[src/rtl/ifetch_ctrl.sv]
`default_nettype none
// ============================================================================
// Module  : ifetch_ctrl
// Brief   : Instruction fetch controller with a one-deep output register,
//           decode back-pressure, redirect handling and halt-word detection.
// Revision: 1.0 - initial release
// ============================================================================
module ifetch_ctrl #(
    parameter logic [5:0]  RESET_PC  = 6'd0,
    parameter logic [31:0] HALT_INST = 32'h0000_0000
) (
    input  logic        clk_i,
    input  logic        rst_ni,
    input  logic        start_i,
    input  logic        redirect_i,
    input  logic [5:0]  redirect_addr_i,
    output logic [5:0]  rdaddr_o,
    input  logic [31:0] inst_i,
    output logic [31:0] inst_o,
    output logic [5:0]  pc_o,
    output logic        inst_valid_o,
    input  logic        inst_ready_i,
    output logic        halted_o,
    output logic [15:0] fetch_cnt_o
);

    typedef enum logic [1:0] {
        ST_IDLE = 2'd0,
        ST_RUN  = 2'd1,
        ST_HALT = 2'd2
    } state_t;

    localparam logic [15:0] c_CNT_MAX = 16'hFFFF;

    state_t      r_state;
    state_t      w_state_nxt;
    logic [5:0]  r_fpc;
    logic [5:0]  w_fpc_nxt;
    logic [31:0] r_inst;
    logic [31:0] w_inst_nxt;
    logic [5:0]  r_pc;
    logic [5:0]  w_pc_nxt;
    logic        r_valid;
    logic        w_valid_nxt;
    logic [15:0] r_cnt;
    logic [15:0] w_cnt_nxt;

    logic        w_accept;
    logic        w_can_load;
    logic        w_halt_word;

    assign w_accept    = r_valid && inst_ready_i;
    assign w_can_load  = !r_valid || inst_ready_i;
    assign w_halt_word = (inst_i == HALT_INST);

    always_ff @(posedge clk_i or negedge rst_ni) begin
        if (!rst_ni) begin
            r_state <= ST_IDLE;
        end else begin
            r_state <= w_state_nxt;
        end
    end

    // Redirect outranks start, which outranks halt detection and normal loads.
    always_comb begin
        w_state_nxt = r_state;
        w_fpc_nxt   = r_fpc;
        w_inst_nxt  = r_inst;
        w_pc_nxt    = r_pc;
        w_valid_nxt = r_valid;

        case (r_state)
            ST_IDLE: begin
                w_valid_nxt = 1'b0;
                if (start_i) begin
                    w_state_nxt = ST_RUN;
                    w_fpc_nxt   = RESET_PC;
                end
            end

            ST_RUN: begin
                if (redirect_i) begin
                    w_fpc_nxt   = redirect_addr_i;
                    w_valid_nxt = 1'b0;
                end else if (w_can_load) begin
                    w_inst_nxt  = inst_i;
                    w_pc_nxt    = r_fpc;
                    w_valid_nxt = 1'b1;
                    if (w_halt_word) begin
                        w_state_nxt = ST_HALT;
                    end else begin
                        w_fpc_nxt = r_fpc + 6'd1;
                    end
                end
            end

            ST_HALT: begin
                if (redirect_i) begin
                    w_state_nxt = ST_RUN;
                    w_fpc_nxt   = redirect_addr_i;
                    w_valid_nxt = 1'b0;
                end else if (start_i) begin
                    w_state_nxt = ST_RUN;
                    w_fpc_nxt   = RESET_PC;
                    w_valid_nxt = 1'b0;
                end else if (w_accept) begin
                    // The halt word drains once decode takes it; nothing follows.
                    w_valid_nxt = 1'b0;
                end
            end

            default: begin
                w_state_nxt = ST_IDLE;
                w_fpc_nxt   = RESET_PC;
                w_valid_nxt = 1'b0;
            end
        endcase
    end

    // Delivery count is independent of any flush happening on the same edge.
    always_comb begin
        w_cnt_nxt = r_cnt;
        if (w_accept && (r_cnt != c_CNT_MAX)) begin
            w_cnt_nxt = r_cnt + 16'd1;
        end
    end

    always_ff @(posedge clk_i or negedge rst_ni) begin
        if (!rst_ni) begin
            r_fpc   <= RESET_PC;
            r_inst  <= 32'd0;
            r_pc    <= 6'd0;
            r_valid <= 1'b0;
            r_cnt   <= 16'd0;
        end else begin
            r_fpc   <= w_fpc_nxt;
            r_inst  <= w_inst_nxt;
            r_pc    <= w_pc_nxt;
            r_valid <= w_valid_nxt;
            r_cnt   <= w_cnt_nxt;
        end
    end

    assign rdaddr_o     = r_fpc;
    assign inst_o       = r_inst;
    assign pc_o         = r_pc;
    assign inst_valid_o = r_valid;
    assign halted_o     = (r_state == ST_HALT);
    assign fetch_cnt_o  = r_cnt;

endmodule
`default_nettype wire
[config.mk]
export PLATFORM = asap7
export DESIGN_NAME = ifetch_ctrl
export DESIGN_NICKNAME = d
export VERILOG_FILES = /design/src/rtl/ifetch_ctrl.sv
export SDC_FILE = /design/constraint.sdc
export NUM_CORES = 1
export LEC_CHECK = 0
export ABC_AREA = 0
export BUFFER_PORTS_ARGS = -buffer_cell BUFx4_ASAP7_75t_R
export CAP_MARGIN = 20
export CELL_PAD_IN_SITES_DETAIL_PLACEMENT = 1
export CELL_PAD_IN_SITES_GLOBAL_PLACEMENT = 1
export CORE_MARGIN = 1
export CORE_UTILIZATION = 35
export CORNER = WC
export DETAILED_ROUTE_END_ITERATION = 8
export PLACE_DENSITY_LB_ADDON = 0.2
export SLEW_MARGIN = 20
export SYNTH_ARGS = -nofsm -noshare
export SYNTH_HDL_FRONTEND = slang
export SYNTH_SLANG_ARGS = --single-unit
[constraint.sdc]
# times in ps, capacitances in fF
create_clock -name clk_i -period 615 [get_ports clk_i]
set_input_delay 61.5 -clock clk_i [delete_from_list [all_inputs] [get_ports clk_i]]
set_output_delay 61.5 -clock clk_i [all_outputs]
set_load 0.5 [all_outputs]
==> Yosys cells after proc, flatten, opt, wreduce, memory -nomap -nowiden <==
Cells that the tools add are included.
{ "word_totals": {"register_bits": 63, "latch_bits": 0, "ram_bits": 0, "mem_bits_ro": 0, "n_memories": 0} }
{ "classes": {"n_addsub": 2, "multipliers": 0, "n_div": 0, "order_cmp": 0, "n_eq_ne": 9, "shift": 0, "mux": 18, "bitwise_logic": 1, "reduce_logical": 10} }
{ "op_table": {"columns": ["op", "count"], "rows": [
  ["32-bit logical NOT", 1],
  ["6-bit 2-to-1 mux", 5],
  ["6-bit one-hot mux with 3 select lines", 1],
  ["16-bit by 1-bit adder with 16-bit output, second input constant", 1],
  ["16-bit != test, second input constant", 1],
  ["2-bit 2-to-1 mux", 5],
  ["6-bit by 1-bit adder with 6-bit output, second input constant", 1],
  ["2-bit != test, second input constant", 3],
  ["3-bit != test, second input constant", 2],
  ["2-bit one-hot mux with 3 select lines", 1],
  ["3-bit AND reduction", 2],
  ["1-bit 2-to-1 mux", 5],
  ["4-bit by 3-bit != test with 1-bit output, second input constant", 1],
  ["2-bit AND reduction", 2],
  ["2-bit by 1-bit equality test with 1-bit output, second input constant", 1],
  ["2-bit equality test, second input constant", 1],
  ["1-bit logical AND", 2],
  ["2-bit logical NOT", 1],
  ["1-bit one-hot mux with 2 select lines", 1],
  ["1-bit logical NOT", 1],
  ["1-bit logical OR", 1],
  ["1-bit inverter", 1]
]} }

==> Depth between registers and ports, before layout <==
Gate-level depths: netlist of run 1.
{ "depth": {"ltp_word": 5, "ltp_mapped": 7, "depth_no_buf": 6} }

==> Worst setup path before layout of run 1 <==
OpenSTA, ideal clock, no wires.
{ "synth_path": {"kind": "reg-to-reg", "start": "register r_cnt[2], in the netlist fetch_cnt_o[2]", "end": "register r_cnt[15], in the netlist fetch_cnt_o[15]", "setup_time_ps": 34.0, "arrival_time_ps": 448.7, "t_required_ps": 581.0, "slack_ps": 132.4, "stages_incl_launch_ff": 7, "synth_period_minus_slack_ps": 482.6, "cell_sequence": "DFFASRHQNx1 OR4x1 OR5x1 OR4x1 OR2x2 NOR2x1 AO21x2"} }
{ "synth_via": {"elab_chain_cells": 2, "word_cells_on_any_way": 3} }
{ "synth_rtl": {"columns": ["element", "line_no", "source"], "rows": [
  ["start: declaration", "45", "logic [15:0] r_cnt;"],
  ["start signal: assignment", "140", "r_cnt <= w_cnt_nxt;"],
  ["branches (longest 2 deep; another with 16-bit by 1-bit adder with 16-bit output)", null, null]
]} }
Parallel ways; which one is timed is not known.
A chain may end at the register's enable or synchronous reset.

==> Worst setup path after layout of run 1 <==
Ends and elaborated chain as after synthesis.

==> impl_metrics.toml, run 1 <==
[power]
p_per_area_nw_per_um2 = 4540
seqPwrFrac_pct = 39.8
power_frac_clock_pct = 28.1
switching_power_mw = 0.0773
switching_share_pct = 27.6
finalPower_mw = 0.280
intPower_mw = 0.202
power_frac_comb_pct = 32.0
irDropWorstVdd_mv = 2.91
p_leak_nw = 643

[floorplanning]
rows = 41
io_pins = 105
die_w_um = 13.3
core-area_sq_um = 124
dieArea_sq_um = 177
start_util_pct = 36.0
die_h_um = 13.3

[sta]
min_period_ps = 508
slew_headroom_pct = 28.1
clock.fmax_ghz = 1.97
skew_ps = 5.53
tns_ps = 0
fin_crit_sh_pct = 82.6
worst_hold_slack_ps = 15.9
rsz0062_at_grt = "no"
hold_viol = 0
finalMaxSlewViolations = 0
setup_viol = 0
max_slew.worst_pin.slew_ps = 230

[synth]
syn_area_sq_um = 44.7
syn_inst = 315
ys_seq_area_share_pct = 53.4
ys_ff_latch = 63
synth_area_per_cell_sq_um = 0.142
ys_warn_count = 1
synth_top_area_share_pct = 53.4
ys_top_cells_by_area = "DFFASRHQNx1 53%, AND2x2 8.0%, AO21x1 7.4%"
synth_area_leader_cell = "DFFASRHQNx1"
yosysUniqueCellTypes = 27

[final_layout]
final_common_cell = "BUFx4"
diodes = 0
most-common-layout-cells = "113 x BUFx4, 69 x INVx1, 63 x DFFASRHQNx1, 63 x TIEHIx1, 41 x AND2x2"
synthToLayoutAreaGrowth_pct = 38.0
layout.nets = 525
drive_gt1_share_pct = 39.0
finish.utilization_pct = 49.6
finalNonFillerCells = 569

[clock_network]
clk_latency_ps = 90
cts_buffer_depth = 2
cts_tree = "done"
clock_sinks = 63
ctsResizeCount = 0
cts_root_buffer = "BUFx4"
ctsHtreeMaxLevel = 3
cts_inserted_buffers = 9
post-cts-setup-buffer-count = 0
hold_buffers = 0
clkTransAtPathRegs_ps = 33

[placement]
dp_cells = 553
place.gp.congestion = 0.525
hpwlAfterDp_um = 752
io_buffer_count = 104

[setup_path]
crit_type = "reg2reg"
end_kind = "register"
critPathArrivalTime_ps = 568
cp-start-kind = "register"
r2r_slack_ps = 107
cp.required_ps = 675
crit_fanout = 5

[detailed_routing]
drt_iter0_drc = 58
drt_first_pass_iters = 4
vias = 3391
wl_per_cell_um = 1.73
totalWireLength_um = 983
viasPerCell = 5.96
drc = 0
antenna_left = 0

[run_status]
status = "finished, final reports clean"

[global_route]
grt_overflow = 0
grt_pass1_vias = 3520
grt_first_pass_wirelength_um = 1630
track_usage_pct = 7.17
grt_max_degree = 64

[min_path]
hold_class = "in2async"

[run]
cap_violations = 0
kinds of logic (layout without fill, tap and decap cells):
group                  count (synthesis)  in the layout  synth area share [%]
other                                  1             63                0.0978
AO/OA/AOI/OAI                         66             66                  14.9
AND/OR/NAND/NOR                       93             93                  19.1
buffers and inverters                 82            192                  8.87
flip-flops                            63             63                  53.4
XOR/XNOR                              10             10                  3.62
routing by layer:
| metal | vias to the layer above | routed length, um | GRT usage (%) |
|---|---|---|---|
| M1 | 1285 | - | - |
| M2 | 1834 | 357 | 14.3 |
| M3 | 201 | 457 | 13.8 |
| M4 | 69 | 115 | 4.27 |
| M5 | 2 | 52 | 3.18 |
| M6 | 0 | 0 | 0 |
| M7 | - | 0 | 0 |
area by class of cell:
cell class	count	area, sq um
clock inverters	1	0.0729
well taps	82	2.39
clock buffers	15	1.92
flip-flops and latches	63	23.9
multi-input cells	169	16.8
fillers	874	62.6
tie cells	63	2.76
repair buffers	107	10.8
inverters	69	3.02
cells in the mapped netlist:
master and instances:
AND3x1 5, AOI22x1 1, AOI211x1 1, XNOR2x1 1
OR2x2 7, AO22x1 1, OA21x2 8, AOI21x1 2
OAI21x1 2, OR5x1 6, TIEHIx1 1, AO221x1 1
OAI22x1 1, NAND2x1 8, AND4x1 1, AND2x2 41
AO21x2 1, OR4x1 14, INVx1 69, AO32x1 9
NOR2x1 6, AO21x1 38, DFFASRHQNx1 63, OR3x1 5
XNOR2x2 9, AO222x2 1, BUFx2 13
stage by stage:
stage | setup slack (ps) | cell area [sq um]
after global placement | 119 | 59.7
after detailed placement | 114 | 59.7
after global routing | 90.0 | 61.7
after floorplan | 132 | 47.4
final | 107 | 61.7
after CTS | 106 | 61.7
power by group through the flow:
stage          registers, mW  clock network [mW]  logic (mW)
2_1_floorplan          0.112                   0      0.0488
3_3_place_gp           0.113                   0      0.0905
3_5_place_dp           0.114                   0      0.0910
4_1_cts                0.112              0.0801      0.0915
5_1_grt                0.113              0.0836      0.0958
6_report               0.112              0.0789      0.0898
sequential cells by signal, indices dropped and copies added (netlist names):
register	count
inst_o	32
fetch_cnt_o	16
pc_o	6
rdaddr_o	6
r_state	2
inst_valid_o	1
path summary, 6_finish.rpt:
check,start,endpoint,cells after the start
hold reg to reg,pc_o[0],pc_o[0],1
hold / removal,rst_ni,pc_o[1],1
max in group asynchronous,rst_ni,inst_o[13],1
min in group clk_i,start_i,r_state[1],3
setup reg to reg,fetch_cnt_o[2],fetch_cnt_o[15],6
setup / recovery,fetch_cnt_o[2],fetch_cnt_o[15],6
worst max-delay path: stages, from the launching register on:
cell and delay (ps):
DFFASRHQNx1 103, OR4x1 84, OR5x1 102, OR4x1 79, OR2x2 49, NOR2x1 24
AO21x2 37
Power figures use the tool's default switching activity.
==> run 2, diff against run 1 <==
clock period = 523 ps   (was 615 ps; I/O delays follow)
==> impl_metrics.toml, run 2 (same netlist as run 1, synthesis figures left out) <==
[power]
p_per_area_nw_per_um2 = 5190
irDropWorstVdd_mv = 3.01
intPower_mw = 0.233
switching_share_pct = 28.2
power_frac_comb_pct = 33.2
p_leak_nw = 661
finalPower_mw = 0.325
power_frac_clock_pct = 26.4
switching_power_mw = 0.0917
seqPwrFrac_pct = 40.4

[sta]
tns_ps = 0
rsz0062_at_grt = "no"
finalMaxSlewViolations = 0
fin_crit_sh_pct = 90.4
slew_headroom_pct = 61.6
clock.fmax_ghz = 2.11
setup_viol = 0
timing.final.ws_setup_ps = 50.0
max_slew.worst_pin.slew_ps = 123
hold_viol = 0
min_period_ps = 473
skew_ps = 5.78

[final_layout]
final_area_sq_um = 62.7
most-common-layout-cells = "113 x BUFx4, 69 x INVx1, 63 x DFFASRHQNx1, 63 x TIEHIx1, 41 x AND2x2"
diodes = 0
drive_gt1_share_pct = 40.0
final_common_cell = "BUFx4"
finish.utilization_pct = 50.4
largest_reg_flops = 32
layout.nets = 533
synthToLayoutAreaGrowth_pct = 40.1

[floorplanning]
die_w_um = 13.3
die_h_um = 13.3
core-area_sq_um = 124
io_pins = 105
dieArea_sq_um = 177
rows = 41
start_util_pct = 36.0

[setup_path]
end_kind = "register"
crit_fanout = 4
cp.required_ps = 583
critPathArrivalTime_ps = 533
crit_type = "reg2reg"
cp-start-kind = "register"

[clock_network]
cts_inserted_buffers = 9
clk_latency_ps = 89
ctsHtreeMaxLevel = 3
ctsResizeCount = 0
clkTransAtPathRegs_ps = 32
cts_tree = "done"
cts_root_buffer = "BUFx4"
clock_sinks = 63
cts_buffer_depth = 2

[min_path]
hold_class = "in2reg"

[placement]
io_buffer_count = 104
placed_cell_area_sq_um = 60.0
hpwlAfterDp_um = 763
dp_slack_ps = 55.9
place.gp.congestion = 0.523

[detailed_routing]
antenna_left = 0
vias = 3408
drc = 0
drt-m2-wl_um = 379
viasPerCell = 5.91
dr_wl_m4_um = 105
route.m3.wl_um = 453
wl_per_cell_um = 1.73
totalWireLength_um = 998
drt_first_pass_iters = 3
drt_iter0_drc = 73

[global_route]
grt_pass1_vias = 3486
grt_overflow = 0
grt_max_degree = 64
track_usage_pct = 7.19
grt_first_pass_wirelength_um = 1630

[run_status]
status = "finished, final reports clean"

[run]
cap_violations = 0
run 2: cell count changes in the layout (fill, tap and decap cells not counted):
cell	change
INVx3	+1
BUFx16f	+2
BUFx3	+2
BUFx2	+4
BUFx8	+1
BUFx10	-2
run 2: area by class of cell:
cell class                 instances  area, sq um
tie                               63         2.76
clock inverter                     2        0.146
timing repair buffer             115         11.9
sequential                        63         23.9
multi-input combinational        169         16.8
tap                               82         2.39
inverter                          69         3.02
clock buffer                      14         1.69
fill                             873         61.7
run 2: power groups by stage:
stage / Clock [mW] / Sequential (mW) / Combinational, mW
after floorplan: 0 / 0.132 / 0.0573
after global placement: 0 / 0.133 / 0.107
after detailed placement: 0 / 0.134 / 0.108
after CTS: 0.0876 / 0.132 / 0.108
after global routing: 0.0918 / 0.133 / 0.115
final: 0.0859 / 0.131 / 0.108
run 2: what timing repair did:
item	4_1_cts	5_1_grt
setup endpoints to repair	0	0
hold endpoints to repair	0	8
hold buffers	0	2
setup buffers	0	0
run 2: per-layer routing:
layer  global-route usage, %  part of all wire, %
M4                      3.83                   11
M3                      13.3                   45
M5                      3.80                  5.9
M6                         0                    0
M7                         0                    0
M2                      14.9                   38
run 2: per-stage QoR:
step	hold slack [ps]	instances
global placement	84.7	557
CTS	11.1	573
floorplan	24.1	377
global route	8.57	577
finish	15.9	577
detailed placement	85.0	557
run 2: critical path, stage by stage (launching register included):
cell	delay, ps
DFFASRHQNx1	103
OR4x1	69
OR5x1	98
OR4x1	67
OR2x2	45
NOR2x1	25
AO21x2	37
run 2: path summary, 6_finish.rpt:
path	from	endpoint	slack [ps]	cells after the start
setup / recovery	fetch_cnt_o[2]	fetch_cnt_o[15]	50	6
hold / removal	redirect_addr_i[0]	rdaddr_o[0]	16	2
setup reg to reg	fetch_cnt_o[2]	fetch_cnt_o[15]	50	6
hold reg to reg	pc_o[0]	pc_o[0]	85	1
max in group asynchronous	rst_ni	inst_o[12]	474	3
min in group asynchronous	rst_ni	rdaddr_o[3]	17	3
==> run 3, diff against run 2 <==
CORE_ASPECT_RATIO = 0.75   (was not set)
==> impl_metrics.toml, run 3 (same netlist as run 1, synthesis figures left out) <==
[floorplanning]
rows = 35
die_w_um = 15.1
dieArea_sq_um = 177
core-area_sq_um = 123
start_util_pct = 36.4
die_h_um = 11.8
io_pins = 105

[setup_path]
cpMaxStageDelayCell = "DFFASRHQNx1"
end_kind = "register"
critPathBufInv = 0
reg2reg_to = "fetch_cnt_o[15]"
crit_fanout = 4
reg2reg_depth = 6
critical_path.cell_chain = "OR4x1 -> OR5x1 -> OR4x1 -> OR2x2 -> NOR2x1 -> AO21x2"
cp.required_ps = 585
cp-start-kind = "register"
critPathArrivalTime_ps = 553
crit_start = "fetch_cnt_o[2]"
r2r_slack_ps = 32
cp_top_family = "simple AND/OR/NAND/NOR gates"
crit_top_cell = "OR4x1"
slowest_delay_ps = 104
crit_type = "reg2reg"
rr_startpoint = "fetch_cnt_o[2]"

[sta]
worst_hold_slack_ps = 7.34
slew_headroom_pct = 49.3
clock.fmax_ghz = 2.04
max_slew.worst_pin.slew_ps = 162
skew_ps = 6.47
finalMaxSlewViolations = 0
fin_crit_sh_pct = 93.8
rsz0062_at_grt = "no"
hold_viol = 0
timing.final.ws_setup_ps = 32.5
tns_ps = 0
min_period_ps = 491
setup_viol = 0

[detailed_routing]
dr_wl_m4_um = 123
antenna_left = 0
drc = 0
top_layer = "M5"
wl_per_cell_um = 1.82
vias = 3388
drt-m2-wl_um = 394
viasPerCell = 6.03
drt_first_pass_iters = 4
totalWireLength_um = 1030
route.m3.wl_um = 449
drt_iter0_drc = 76

[power]
p_per_area_nw_per_um2 = 5210
irDropWorstVdd_mv = 1.24
p_leak_nw = 654

[final_layout]
most-common-layout-cells = "113 x BUFx4, 69 x INVx1, 63 x DFFASRHQNx1, 63 x TIEHIx1, 41 x AND2x2"
diodes = 0
layout.nets = 530
fillers = 859
synthToLayoutAreaGrowth_pct = 38.5
final_common_cell = "BUFx4"
drive_gt1_share_pct = 39.6
largest_reg_flops = 32

[clock_network]
cts_tree = "done"
ctsHtreeMaxLevel = 3
clock_sinks = 63
clk_latency_ps = 90
cts_inserted_buffers = 9
clkTransAtPathRegs_ps = 31
cts_root_buffer = "BUFx4"
cts_buffer_depth = 2
ctsResizeCount = 0

[run]
cap_violations = 0

[placement]
place.gp.congestion = 0.561
dp_slack_ps = 36.4
hpwlAfterDp_um = 775
io_buffer_count = 104

[min_path]
hold_class = "in2async"

[run_status]
status = "finished, final reports clean"

[global_route]
track_usage_pct = 7.39
grt_pass1_vias = 3490
grt_max_degree = 64
grt_overflow = 0
grt_first_pass_wirelength_um = 1670
## run 3: changes by cell type in the layout (fill, tap and decap cells not counted)
cell | before | now
BUFx10 | 0 | 1
BUFx12f | 0 | 2
BUFx16f | 2 | 0
BUFx2 | 8 | 6
BUFx3 | 2 | 1
BUFx6f | 0 | 1
BUFx8 | 4 | 2
## run 3: per-stage QoR
stage / std cells / area (sq um) / util (%) / total power [mW]
2_1_floorplan: 377 / 47.4 / - / 0.189
3_3_place_gp: 542 / 59.5 / 48.4 / 0.241
3_5_place_dp: 542 / 59.5 / 48.4 / 0.242
4_1_cts: 558 / 61.3 / 49.8 / 0.326
5_1_grt: 562 / 62.0 / 50.4 / 0.336
6_report: 562 / 62.0 / 50.4 / 0.323
## run 3: worst max-delay path by stage
stage,end,slack (ps),depth (start not counted)
detailed placement,fetch_cnt_o[15],36,6
finish,fetch_cnt_o[15],32,6
CTS,fetch_cnt_o[15],28,6
global route,fetch_cnt_o[15],17,6
global placement,fetch_cnt_o[15],43,6
floorplan,fetch_cnt_o[15],40,6
## run 3: worst min-delay path, delay by kind of cell
kind | cells | cell delay [ps]
buf+inv | 3 | 84
## run 3: report_power, final
part | leakage, nW | switching (mW) | internal (mW)
combinational | 476 | 0.0418 | 0.0659
clock | 29.7 | 0.0392 | 0.0445
sequential | 149 | 0.0112 | 0.120
total | 654 | 0.0922 | 0.230
## run 3: cell type report
| class | instances | area, sq um | area share, % |
|---|---|---|---|
| multi-input cells | 169 | 16.8 | 27.2 |
| clock buffers | 14 | 1.62 | 2.61 |
| well taps | 70 | 2.04 | 3.29 |
| inverters | 69 | 3.02 | 4.87 |
| clock inverters | 2 | 0.146 | 0.235 |
| tie cells | 63 | 2.76 | 4.45 |
| repair buffers | 112 | 11.7 | 18.8 |
| flip-flops and latches | 63 | 23.9 | 38.6 |
## run 3: what timing repair did
item,CTS,global route
hold endpoints to repair,0,23
hold buffers,0,2
endpoints found under the setup margin,0,0
setup buffers,0,0
## run 3: metal layers
layer | GRT usage [%] | vias to the layer above
M1 | - | 1296
M2 | 15.4 | 1855
M3 | 13.4 | 175
M4 | 5.00 | 62
M5 | 2.92 | 0
M6 | 0 | 0
M7 | 0 | -
